### src/rtl/cpu_pkg.sv
// cpu_pkg: definitions shared by the multicycle sequencer, the datapath and the
// existing control decoder.
//   OP_*      opcode field values (IR[7:6])
//   state_t   sequencer state encoding (codes 6 and 7 are unused)
//   ALUOP_*   ALU operation select
//   strobes_t bundle of the datapath strobes that depend only on (state, opcode)
package cpu_pkg;

  localparam logic [1:0] OP_ADD = 2'b00;
  localparam logic [1:0] OP_LW  = 2'b01;
  localparam logic [1:0] OP_SW  = 2'b10;
  localparam logic [1:0] OP_BEQ = 2'b11;

  typedef enum logic [2:0] {
    S_IDLE   = 3'd0,
    S_FETCH  = 3'd1,
    S_DECODE = 3'd2,
    S_EXEC   = 3'd3,
    S_MEM    = 3'd4,
    S_WB     = 3'd5
  } state_t;

  localparam logic ALUOP_ADD = 1'b0;
  localparam logic ALUOP_SUB = 1'b1;

  typedef struct packed {
    logic reg_dst;
    logic reg_write;
    logic alu_src;
    logic branch;
    logic mem_read;
    logic mem_write;
    logic mem_to_reg;
    logic alu_op;
  } strobes_t;

endpackage

### src/rtl/mc_strobe_decode.sv
// mc_strobe_decode: purely combinational decode of the datapath strobes from
// the sequencer state and the latched opcode.
//   i_state   current sequencer state
//   i_op      opcode latched in DECODE
//   o_strobes RegDst/RegWrite/ALUsrc/Branch/MemRead/MemWrite/MemtoReg/ALUOp
// PCWrite/IRWrite depend on mem_ready and are produced by the top.
module mc_strobe_decode
  import cpu_pkg::*;
(
  input  state_t     i_state,
  input  logic [1:0] i_op,
  output strobes_t   o_strobes
);

  always_comb begin
    o_strobes = '0;
    case (i_state)
      S_FETCH: o_strobes.mem_read = 1'b1;
      S_EXEC: begin
        case (i_op)
          OP_LW, OP_SW: begin
            o_strobes.alu_src = 1'b1;
            o_strobes.alu_op  = ALUOP_ADD;
          end
          OP_BEQ: begin
            o_strobes.alu_op = ALUOP_SUB;
            o_strobes.branch = 1'b1;
          end
          default: o_strobes.alu_op = ALUOP_ADD;
        endcase
      end
      S_MEM: begin
        o_strobes.mem_read  = (i_op == OP_LW);
        o_strobes.mem_write = (i_op == OP_SW);
      end
      S_WB: begin
        o_strobes.reg_write  = 1'b1;
        o_strobes.reg_dst    = (i_op == OP_ADD);
        o_strobes.mem_to_reg = (i_op == OP_LW);
      end
      default: o_strobes = '0;
    endcase
  end

endmodule

### src/rtl/multicycle_control.sv
// multicycle_control: multicycle sequencer for the 8-bit CPU datapath.
// Steps each instruction through FETCH/DECODE/EXEC/MEM/WB, stalling in FETCH
// and MEM until mem_ready.
// Ports:
//   clk, reset (async, active-high), start, halt, Instruction[1:0], mem_ready
//   PCWrite, IRWrite (Mealy on mem_ready in FETCH), RegDst, RegWrite, ALUsrc,
//   Branch, MemRead, MemWrite, MemtoReg, ALUOp, state[2:0], instr_count[15:0]
// Build option: MC_INSTR_COUNT_EN builds the retired-instruction counter;
// without it instr_count is tied to 0.
module multicycle_control
  import cpu_pkg::*;
(
  input  logic        clk,
  input  logic        reset,
  input  logic        start,
  input  logic        halt,
  input  logic [1:0]  Instruction,
  input  logic        mem_ready,
  output logic        PCWrite,
  output logic        IRWrite,
  output logic        RegDst,
  output logic        RegWrite,
  output logic        ALUsrc,
  output logic        Branch,
  output logic        MemRead,
  output logic        MemWrite,
  output logic        MemtoReg,
  output logic        ALUOp,
  output logic [2:0]  state,
  output logic [15:0] instr_count
);

  state_t     r_state;
  state_t     w_next;
  logic [1:0] r_op;
  logic       w_instr_end;
  strobes_t   w_strobes;

  always_ff @(posedge clk or posedge reset) begin
    if (reset) begin
      r_state <= S_IDLE;
      r_op    <= OP_ADD;
    end else begin
      r_state <= w_next;
      if (r_state == S_DECODE) r_op <= Instruction;
    end
  end

  always_comb begin
    w_next      = r_state;
    w_instr_end = 1'b0;
    case (r_state)
      S_IDLE:   if (start) w_next = S_FETCH;
      S_FETCH:  if (mem_ready) w_next = S_DECODE;
      S_DECODE: w_next = S_EXEC;
      S_EXEC: begin
        case (r_op)
          OP_ADD:       w_next = S_WB;
          OP_LW, OP_SW: w_next = S_MEM;
          default:      w_instr_end = 1'b1;
        endcase
      end
      S_MEM: begin
        if (mem_ready) begin
          if (r_op == OP_LW) w_next = S_WB;
          else               w_instr_end = 1'b1;
        end
      end
      S_WB:     w_instr_end = 1'b1;
      default:  w_next = S_IDLE;
    endcase
    // halt only matters at an instruction boundary
    if (w_instr_end) w_next = halt ? S_IDLE : S_FETCH;
  end

  mc_strobe_decode u_strobe_decode (
    .i_state   (r_state),
    .i_op      (r_op),
    .o_strobes (w_strobes)
  );

  always_comb begin
    PCWrite  = (r_state == S_FETCH) && mem_ready;
    IRWrite  = (r_state == S_FETCH) && mem_ready;
    RegDst   = w_strobes.reg_dst;
    RegWrite = w_strobes.reg_write;
    ALUsrc   = w_strobes.alu_src;
    Branch   = w_strobes.branch;
    MemRead  = w_strobes.mem_read;
    MemWrite = w_strobes.mem_write;
    MemtoReg = w_strobes.mem_to_reg;
    ALUOp    = w_strobes.alu_op;
    state    = r_state;
  end

`ifdef MC_INSTR_COUNT_EN
  logic [15:0] r_instr_count;

  always_ff @(posedge clk or posedge reset) begin
    if (reset)            r_instr_count <= 16'd0;
    else if (w_instr_end) r_instr_count <= r_instr_count + 16'd1;
  end

  assign instr_count = r_instr_count;
`else
  assign instr_count = 16'd0;
`endif

endmodule

### config.mk
export PLATFORM = ihp-sg13g2
export DESIGN_NAME = multicycle_control
export DESIGN_NICKNAME = d
export VERILOG_FILES = /design/src/rtl/cpu_pkg.sv /design/src/rtl/mc_strobe_decode.sv /design/src/rtl/multicycle_control.sv
export SDC_FILE = /design/constraint.sdc
export NUM_CORES = 1
export LEC_CHECK = 0
export ABC_AREA = 1
export BUFFER_PORTS_ARGS = -buffer_cell sg13g2_buf_2
export CORE_AREA = 25 25 88 91
export CTS_CLUSTER_SIZE = 5
export DETAILED_ROUTE_END_ITERATION = 6
export DIE_AREA = 0 0 113 116
export PLACE_DENSITY = 0.42
export SLEW_MARGIN = 40
export SYNTH_ARGS = -nofsm -noshare
export SYNTH_HDL_FRONTEND = slang
export SYNTH_SLANG_ARGS = --single-unit
### constraint.sdc
create_clock -name clk -period 0.8 [get_ports clk]
set_input_delay 0.16 -clock clk [delete_from_list [all_inputs] [get_ports clk]]
set_output_delay 0.16 -clock clk [all_outputs]
set_load 0.05 [all_outputs]
==> results_dict.tcl, run 1 <==
set metrics [dict create \
    outcome "finished, violations left" \
    violations "setup timing" \
    drt_wl_total_um 2430 \
    power_report.internal_total_uw 1230 \
    globalRouteOverflowTotal 0 \
    clk-insertion-delay-late_ns 0.14 \
    synth.distinct_cells 17 \
    cts_num_sinks 5 \
    comb_power_share 0.674 \
    boundary_pin_count 36 \
    synth_seq_area_share 0.318 \
    crit_chain "inv_2 > buf_2 > nand3_1 > nor2_2 > buf_8" \
    hold_path_startpoint "Instruction[0]" \
    initial_core_util 0.192 \
    p_leak_uw 0.171 \
    cts.reportedPaths.clkPinSlew_ns 0.04 \
    cell_with_the_biggest_individual_delay_on_the_critical_path "sg13g2_dfrbpq_2" \
    grt_pass1_wl_um 3480 \
    nNetsFinal 130 \
    dp_worst_setup_slack_ns -0.0617 \
    drc 0 \
    synth-seq-cells 5 \
    yosys_warnings 1 \
    worst_pin_slew_ns 0.196 \
    drt_iter0_drc 22 \
    final_common_cell "sg13g2_buf_1" \
    worst_path_dominant_cell_family "simple AND/OR/NAND/NOR gates" \
    arrival_ns 0.84 \
    number_of_h_tree_levels 1 \
    ctsLongestPathBuffers 2 \
    grt.total_usage 0.0261 \
    worstPathRequired_ns 0.64 \
    grt_setup_unrepaired "yes" \
    die_height_um 116 \
    switchingPower_uw 949 \
    sequentialPowerShare 0.262 \
    hold_path_class "input port to flip-flop" \
    worst_ir_drop_vdd_mv 12.3 \
    power.share.clock 0.065 \
    grt_antenna_before_repair 0 \
    drive_above_1_share 0.451 \
    final_hold_violations 0 \
    criticalPathCategory "flip-flop to output pin" \
    critPathMaxStageDelay_ns 0.19 \
    ant_nets 0 \
    wl_per_cell_um 19.9 \
    swShare 0.435 \
    rows 17 \
    fin_util 0.361 \
    drv_cap 0 \
    final-setup-viol-count 13 \
    core_area_um2 4010 \
    first_global_vias 545 \
    setup.worst_path.end_class "output pin" \
    layout.cells.most_common_list "sg13g2_buf_1, sg13g2_tielo, sg13g2_buf_2, sg13g2_buf_8, sg13g2_nand3_1" \
    die-area_um2 13100 \
    avgViaCountPerCell 3.99 \
    minimum_setup_slack_in_the_final_design_ns -0.198 \
    clock_skew_ns 0.00370 \
    final.min_clock_period_ns 0.998 \
    timing.fmax_mhz 1000 \
    postSynthCellCount 71 \
    pwr_density_nw_per_um2 1510 \
    die_width_um 113 \
    cts_made_buffers 3 \
    mappedNetlistArea_um2 771 \
    fillerInstances 275 \
    cts_tree "done" \
    antenna_cells_inserted 0 \
    num_tap_cells 0 \
    startpoint "state[1]$_DFFE_PP0P_" \
    gp_congestion 0.505 \
    maximum_number_of_pins_on_one_net_before_global_route_repair 6 \
    place.port_buffers 19 \
    layout-area-overhead-vs-synth_pct 87.5 \
    clock_root_buffer "sg13g2_buf_2" \
    critical_path.reg2reg.startpoint "state[1]$_DFFE_PP0P_" \
    worst_slew_margin_rel 0.922 \
    maxSlewViolCount 0 \
    hpwlAfterDp_um 2070 \
    drt-pass1-iter-count 3 \
    timing.critical_path.fanout_max 3 \
    dr_total_vias 487 \
    startpoint_type "flip-flop" \
    synthesis.area_per_instance_um2 10.9 \
    critPathBufInv 3 \
    drv_fanout 0 \
    period_share 1.25 \
]
sequential cells by signal, indices dropped and copies added (netlist names):
name,flops
state,3
r_op,2
timing repair:
action / CTS / global route
resized for setup: 29 / 11
endpoints found under the setup margin: 13 / 18
setup buffers: 11 / 2
pin swaps: 8 / 6
hold buffers: 0 / 0
layout make-up:
class	instances	area (um^2)	area share
Clock inverter	1	5.44	0.00376
Sequential cell	5	252	0.174
Tie cell	16	116	0.0803
Inverter	10	74.4	0.0514
Multi-Input combinational cell	37	368	0.255
Clock buffer	3	27.2	0.0188
Timing Repair Buffer	50	602	0.417
power groups by stage:
stage	clock (uW)	combinational (uW)	sequential [uW]
after CTS	143	1400	569
after global routing	163	1590	578
final	141	1470	571
after floorplan	0	658	684
after global placement	0	1110	575
after detailed placement	0	1100	574
final timing paths:
path | depth (start not counted) | end | slack (ns)
setup / recovery | 5 | PCWrite | -0.20
hold reg to reg | 3 | r_op[1]$_DFFE_PP0P_ | 0.37
hold / removal | 3 | r_op[0]$_DFFE_PP0P_ | 0.20
setup reg to reg | 10 | state[0]$_DFFE_PP0P_ | -0.17
max in group asynchronous | 2 | r_op[1]$_DFFE_PP0P_ | 0.46
min in group asynchronous | 2 | state[2]$_DFFE_PP0P_ | 0.31
cell families (layout without fill, tap and decap cells):
group / Yosys count / in the layout / synth area share
AND/OR/NAND/NOR: 29 / 29 / 0.320
buffers and inverters: 28 / 64 / 0.252
AO/OA/AOI/OAI: 8 / 8 / 0.101
flip-flops: 5 / 5 / 0.318
other: 1 / 16 / 0.00941
worst register-to-register path: cells and delay by family (launching register included):
kind,cells,stage delay [ns]
DFF,1,0.19
AOI/OAI and AO/OA,1,0.07
and+or+nand+nor,4,0.26
buffers and inverters,5,0.35
layer usage:
layer / up-vias / global-route usage / wire, um
Metal5: - / 0 / 0
Metal4: 0 / 0 / 0
Metal3: 0 / 0.0403 / 1100
Metal2: 193 / 0.0668 / 1330
Metal1: 294 / - / -
per-stage QoR:
step                cells  total power [uW]  instance area [um^2]  setup TNS [ns]  hold slack, ns
global placement      108              1680                  1120          -0.327           0.340
finish                122              2180                  1450           -1.94           0.196
global route          122              2330                  1450           -3.12           0.195
detailed placement    108              1680                  1120          -0.351           0.344
CTS                   122              2110                  1380           -2.09           0.194
floorplan              86              1340                   947           -1.51           0.274
synth_stat cells:
library cell	n	area share
sg13g2_nor2b_1	2	0.024
sg13g2_inv_1	7	0.049
sg13g2_nor4_1	1	0.014
sg13g2_dfrbpq_1	5	0.32
sg13g2_nor3_1	1	0.012
sg13g2_a21oi_2	1	0.019
sg13g2_o21ai_1	1	0.012
sg13g2_nor2_1	7	0.066
sg13g2_inv_2	2	0.019
sg13g2_a21oi_1	6	0.071
sg13g2_inv_4	1	0.014
sg13g2_tielo	1	0.0094
sg13g2_nand2_1	6	0.056
sg13g2_nand3_1	8	0.094
sg13g2_nand2_2	3	0.042
sg13g2_buf_1	18	0.17
sg13g2_or2_1	1	0.012
No activity file was read; power rests on OpenSTA's default activity.
==> run 2: changes to the inputs <==
PLACE_DENSITY = 0.4   (was 0.42)
clock period = 1.2 ns   (was 0.8 ns; I/O delays follow)
==> results_dict.tcl, run 2 (same netlist as run 1, synthesis figures left out) <==
set metrics [dict create \
    drive_above_1_share 0.380 \
    maximum_number_of_pins_on_one_net_before_global_route_repair 9 \
    totalPowerFinal_uw 1080 \
    drc 0 \
    cts_made_buffers 3 \
    drt_wl_total_um 2200 \
    grt.total_usage 0.0236 \
    layout-area-overhead-vs-synth_pct 27.1 \
    layout.cells.most_common_list "sg13g2_buf_2, sg13g2_tielo, sg13g2_nand3_1, sg13g2_inv_1" \
    worst_slew_margin_rel 0.922 \
    die-area_um2 13100 \
    startpoint "state[2]$_DFFE_PP0P_" \
    post_cts.resized_instances 0 \
    pwr_density_nw_per_um2 1100 \
    timing.critical_path.to "ALUOp" \
    setup.worst_path.end_class "output pin" \
    dr_total_vias 418 \
    gp_congestion 0.536 \
    wl_per_cell_um 23.9 \
    boundary_pin_count 36 \
    cts_setup_buffers 0 \
    place.port_buffers 19 \
    clock_skew_ns 0.000969 \
    max_reg_flops 3 \
    grt_pass1_wl_um 3150 \
    nNetsFinal 100 \
    die_width_um 113 \
    arrival_ns 0.89 \
    totalNegativeSetupSlack_ns 0 \
    cts_num_sinks 5 \
    period_share 0.945 \
    maxSlewViolCount 0 \
    startpoint_type "flip-flop" \
    first_global_vias 467 \
    worst_pin_slew_ns 0.195 \
    rows 17 \
    globalRouteOverflowTotal 0 \
    timing.critical_path.fanout_max 7 \
    number_of_h_tree_levels 1 \
    hold_path_class "input port to flip-flop" \
    worst_ir_drop_vdd_mv 3.35 \
    grt_setup_unrepaired "no" \
    die_height_um 116 \
    num_tap_cells 0 \
    critical_path.reg2reg.endpoint "state[0]$_DFFE_PP0P_" \
    antenna_cells_inserted 0 \
    ff2ff_setup_slack_ns 0.32 \
    ff2ff_path_depth 7 \
    criticalPathCategory "flip-flop to output pin" \
    core_area_um2 4010 \
    ctsLongestPathBuffers 2 \
    grt_antenna_before_repair 0 \
    ant_nets 0 \
    outcome "completed" \
    p_leak_uw 0.190 \
    worstPathRequired_ns 0.96 \
    avgViaCountPerCell 4.54 \
    drv_cap 0 \
    drt-pass1-iter-count 2 \
    final_hold_violations 0 \
    critical_path.reg2reg.startpoint "state[2]$_DFFE_PP0P_" \
    cts.reportedPaths.clkPinSlew_ns 0.04 \
    hold_path_startpoint "Instruction[1]" \
    drv_fanout 0 \
    final-setup-viol-count 0 \
    clk-insertion-delay-late_ns 0.14 \
    clock_root_buffer "sg13g2_buf_2" \
    final_common_cell "sg13g2_buf_2" \
    hpwlAfterDp_um 1960 \
    cts_tree "done" \
    final.min_clock_period_ns 1.13 \
    timing.fmax_mhz 882 \
    drt_iter0_drc 30 \
    cts_hold_repair.buffers 0 \
    initial_core_util 0.192 \
]
run 2: cell types whose count changed in the layout (fill, tap and decap cells not counted), sizes merged:
cell / previous run / this run
buf: 53 / 23
run 2: critical path, cell delays in order, from the launching register on:
cell	delay [ns]
sg13g2_dfrbpq_2	0.22
sg13g2_inv_4	0.03
sg13g2_nand3_1	0.13
sg13g2_or2_1	0.18
sg13g2_inv_2	0.04
sg13g2_buf_2	0.14
run 2: final cells by class:
| class | count | area (um^2) |
|---|---|---|
| inverter | 10 | 65.3 |
| clock inverter | 1 | 5.44 |
| timing repair buffer | 20 | 180 |
| fill | 301 | 3030 |
| multi-input combinational | 37 | 336 |
| sequential | 5 | 250 |
| clock buffer | 3 | 27.2 |
| tie | 16 | 116 |
run 2: how the worst min path moves through the flow:
stage,end,depth (start not counted)
finish,r_op[1]$_DFFE_PP0P_,3
global route,r_op[0]$_DFFE_PP0P_,3
CTS,r_op[1]$_DFFE_PP0P_,3
detailed placement,r_op[1]$_DFFE_PP0P_,2
global placement,state[0]$_DFFE_PP0P_,2
floorplan,r_op[1]$_DFFE_PP0P_,2
run 2: per-layer routing:
| layer | track usage | share of wire | wire length [um] |
|---|---|---|---|
| Metal5 | 0 | 0 | 0 |
| Metal4 | 0 | 0 | 0 |
| Metal3 | 0.0501 | 0.54 | 1190 |
| Metal2 | 0.0432 | 0.46 | 1000 |
run 2: through the flow:
step	instance area [um^2]	std cells	setup WS [ns]	hold slack, ns	util
6_report	980	92	0.0663	0.277	0.244
5_1_grt	980	92	0.0000399	0.266	0.244
4_1_cts	980	92	0.0588	0.272	0.244
3_5_place_dp	947	88	0.221	0.334	0.236
3_3_place_gp	947	88	0.243	0.336	0.236
2_1_floorplan	900	86	0.0127	0.309	-
run 2: power breakdown:
group          switching, uW  internal, uW  total [uW]
clock network           38.9          51.4        90.5
logic                    425           158         583
registers               67.6           336         403
total                    531           546        1080
==> run 3: changes to the inputs <==
PLACE_DENSITY = 0.42   (was 0.4)
REMOVE_ABC_BUFFERS = 1   (was unset)
clock period = 1 ns   (was 1.2 ns; I/O delays follow)
==> results_dict.tcl, run 3 (same netlist as run 1, synthesis figures left out) <==
set metrics [dict create \
    final_hold_violations 0 \
    final.min_clock_period_ns 1.00 \
    power.share.clock 0.077 \
    final-setup-viol-count 1 \
    antenna_cells_inserted 0 \
    worst_pin_slew_ns 0.212 \
    avgViaCountPerCell 4.43 \
    grt.total_usage 0.0266 \
    placed_area_um2 973 \
    nNetsFinal 113 \
    combined_flip_flop_and_latch_cell_area_um2 254 \
    clock_skew_ns 0.00159 \
    period_share 1.00 \
    wl_per_cell_um 23.5 \
    totalPowerFinal_uw 1530 \
    drv_cap 0 \
    worstPathRequired_ns 0.80 \
    layout-area-overhead-vs-synth_pct 59.5 \
    core_area_um2 4010 \
    num_tap_cells 0 \
    clock_root_buffer "sg13g2_buf_2" \
    gp_congestion 0.522 \
    setup.worst_path.end_class "output pin" \
    drt-pass1-iter-count 3 \
    p_leak_uw 0.179 \
    place.port_buffers 19 \
    dr_total_vias 465 \
    maxSlewViolCount 0 \
    arrival_ns 0.80 \
    criticalPathCategory "flip-flop to output pin" \
    hold_path_class "input port to flip-flop" \
    sequentialPowerShare 0.319 \
    cts_hold_repair.buffers 0 \
    ant_nets 0 \
    clk-insertion-delay-late_ns 0.15 \
    dpl.cell_count 94 \
    globalRouteOverflowTotal 0 \
    max_reg_flops 3 \
    post_route_standard_cell_area_excluding_fillers_um2 1230 \
    swShare 0.469 \
    rows 17 \
    timing.critical_path.fanout_max 5 \
    die_width_um 113 \
    drv_fanout 0 \
    comb_power_share 0.604 \
    cts_tree "done" \
    fin_util 0.307 \
    layout.cells.most_common_list "sg13g2_tielo, sg13g2_buf_2, sg13g2_buf_1, sg13g2_nand3_1, sg13g2_buf_8" \
    switchingPower_uw 715 \
    fillerInstances 295 \
    maximum_number_of_pins_on_one_net_before_global_route_repair 8 \
    die_height_um 116 \
    startpoint_type "flip-flop" \
    first_global_vias 505 \
    footprint_of_the_multi_input_gates_um2 352 \
    final-instance-count-excl-fill 105 \
    cts_made_buffers 3 \
    cts_num_sinks 5 \
    grt_antenna_before_repair 0 \
    grt_pass1_wl_um 3610 \
    worst_slew_margin_rel 0.915 \
    grt_setup_unrepaired "yes" \
    timing.hold.ws_ns 0.236 \
    power_report.internal_total_uw 810 \
    die-area_um2 13100 \
    hpwlAfterDp_um 2090 \
    drc 0 \
    ctsLongestPathBuffers 2 \
    drt_iter0_drc 19 \
    outcome "finished, violations left" \
    drive_above_1_share 0.438 \
    minimum_setup_slack_in_the_final_design_ns -0.00214 \
    pwr_density_nw_per_um2 1240 \
    number_of_h_tree_levels 1 \
    final_common_cell "sg13g2_tielo" \
    timing.fmax_mhz 998 \
    drt_wl_total_um 2470 \
    worst_ir_drop_vdd_mv 6.69 \
    violations "setup timing" \
    cts.reportedPaths.clkPinSlew_ns 0.04 \
    initial_core_util 0.192 \
    boundary_pin_count 36 \
]
==> run 3: cell types whose count changed in the layout (fill, tap and decap cells not counted), sizes merged <==
cell  previous run  this run
buf             23        36
==> run 3: worst max-delay path, cell delays in order (launching register included) <==
cell	delay, ns
sg13g2_dfrbpq_2	0.21
sg13g2_inv_4	0.03
sg13g2_nand3_1	0.10
sg13g2_buf_2	0.12
sg13g2_a21oi_2	0.08
sg13g2_buf_8	0.11
==> run 3: final timing paths <==
kind / startpoint / endpoint / slack [ns] / depth (start not counted)
setup / recovery: state[2]$_DFFE_PP0P_ / ALUsrc / -0.002 / 5
hold / removal: Instruction[1] / r_op[1]$_DFFE_PP0P_ / 0.24 / 3
setup reg to reg: state[2]$_DFFE_PP0P_ / state[0]$_DFFE_PP0P_ / 0.08 / 9
hold reg to reg: r_op[1]$_DFFE_PP0P_ / r_op[1]$_DFFE_PP0P_ / 0.33 / 2
max in group asynchronous: reset / r_op[1]$_DFFE_PP0P_ / 0.63 / 2
min in group asynchronous: reset / state[0]$_DFFE_PP0P_ / 0.35 / 2
==> run 3: metrics by stage <==
step / TNS [ns] / worst slack, ns
6_report: -0.00214 / -0.00214
5_1_grt: -0.436 / -0.0615
4_1_cts: -0.0600 / -0.0257
3_5_place_dp: 0 / 0.0474
3_3_place_gp: 0 / 0.0330
2_1_floorplan: -2.20 / -0.410
==> run 3: routing by layer <==
layer / vias to the layer above / routed length, um / global-route usage
Metal3: 6 / 1030 / 0.0400
Metal5: - / 0 / 0
Metal2: 198 / 1430 / 0.0693
Metal4: 0 / 9 / 0
Metal1: 261 / - / -
==> run 3: timing repair <==
item                       CTS  global route
setup buffers                4             3
resized for setup           27             8
setup endpoints to repair   10            11
pin swaps                    3             6
==> run 3: power by group through the flow <==
stage	clock [uW]	sequential [uW]	combinational [uW]
floorplan	0	532	453
global placement	0	467	753
detailed placement	0	467	751
CTS	118	475	872
global route	132	500	1010
finish	118	487	921
==> run 3: cell type report <==
type                       instances  share of cell area
multi-input combinational         37               0.286
tie                               16              0.0944
sequential                         5               0.206
timing repair buffer              33               0.327
inverter                          10              0.0590
clock buffer                       3              0.0221
clock inverter                     1             0.00442
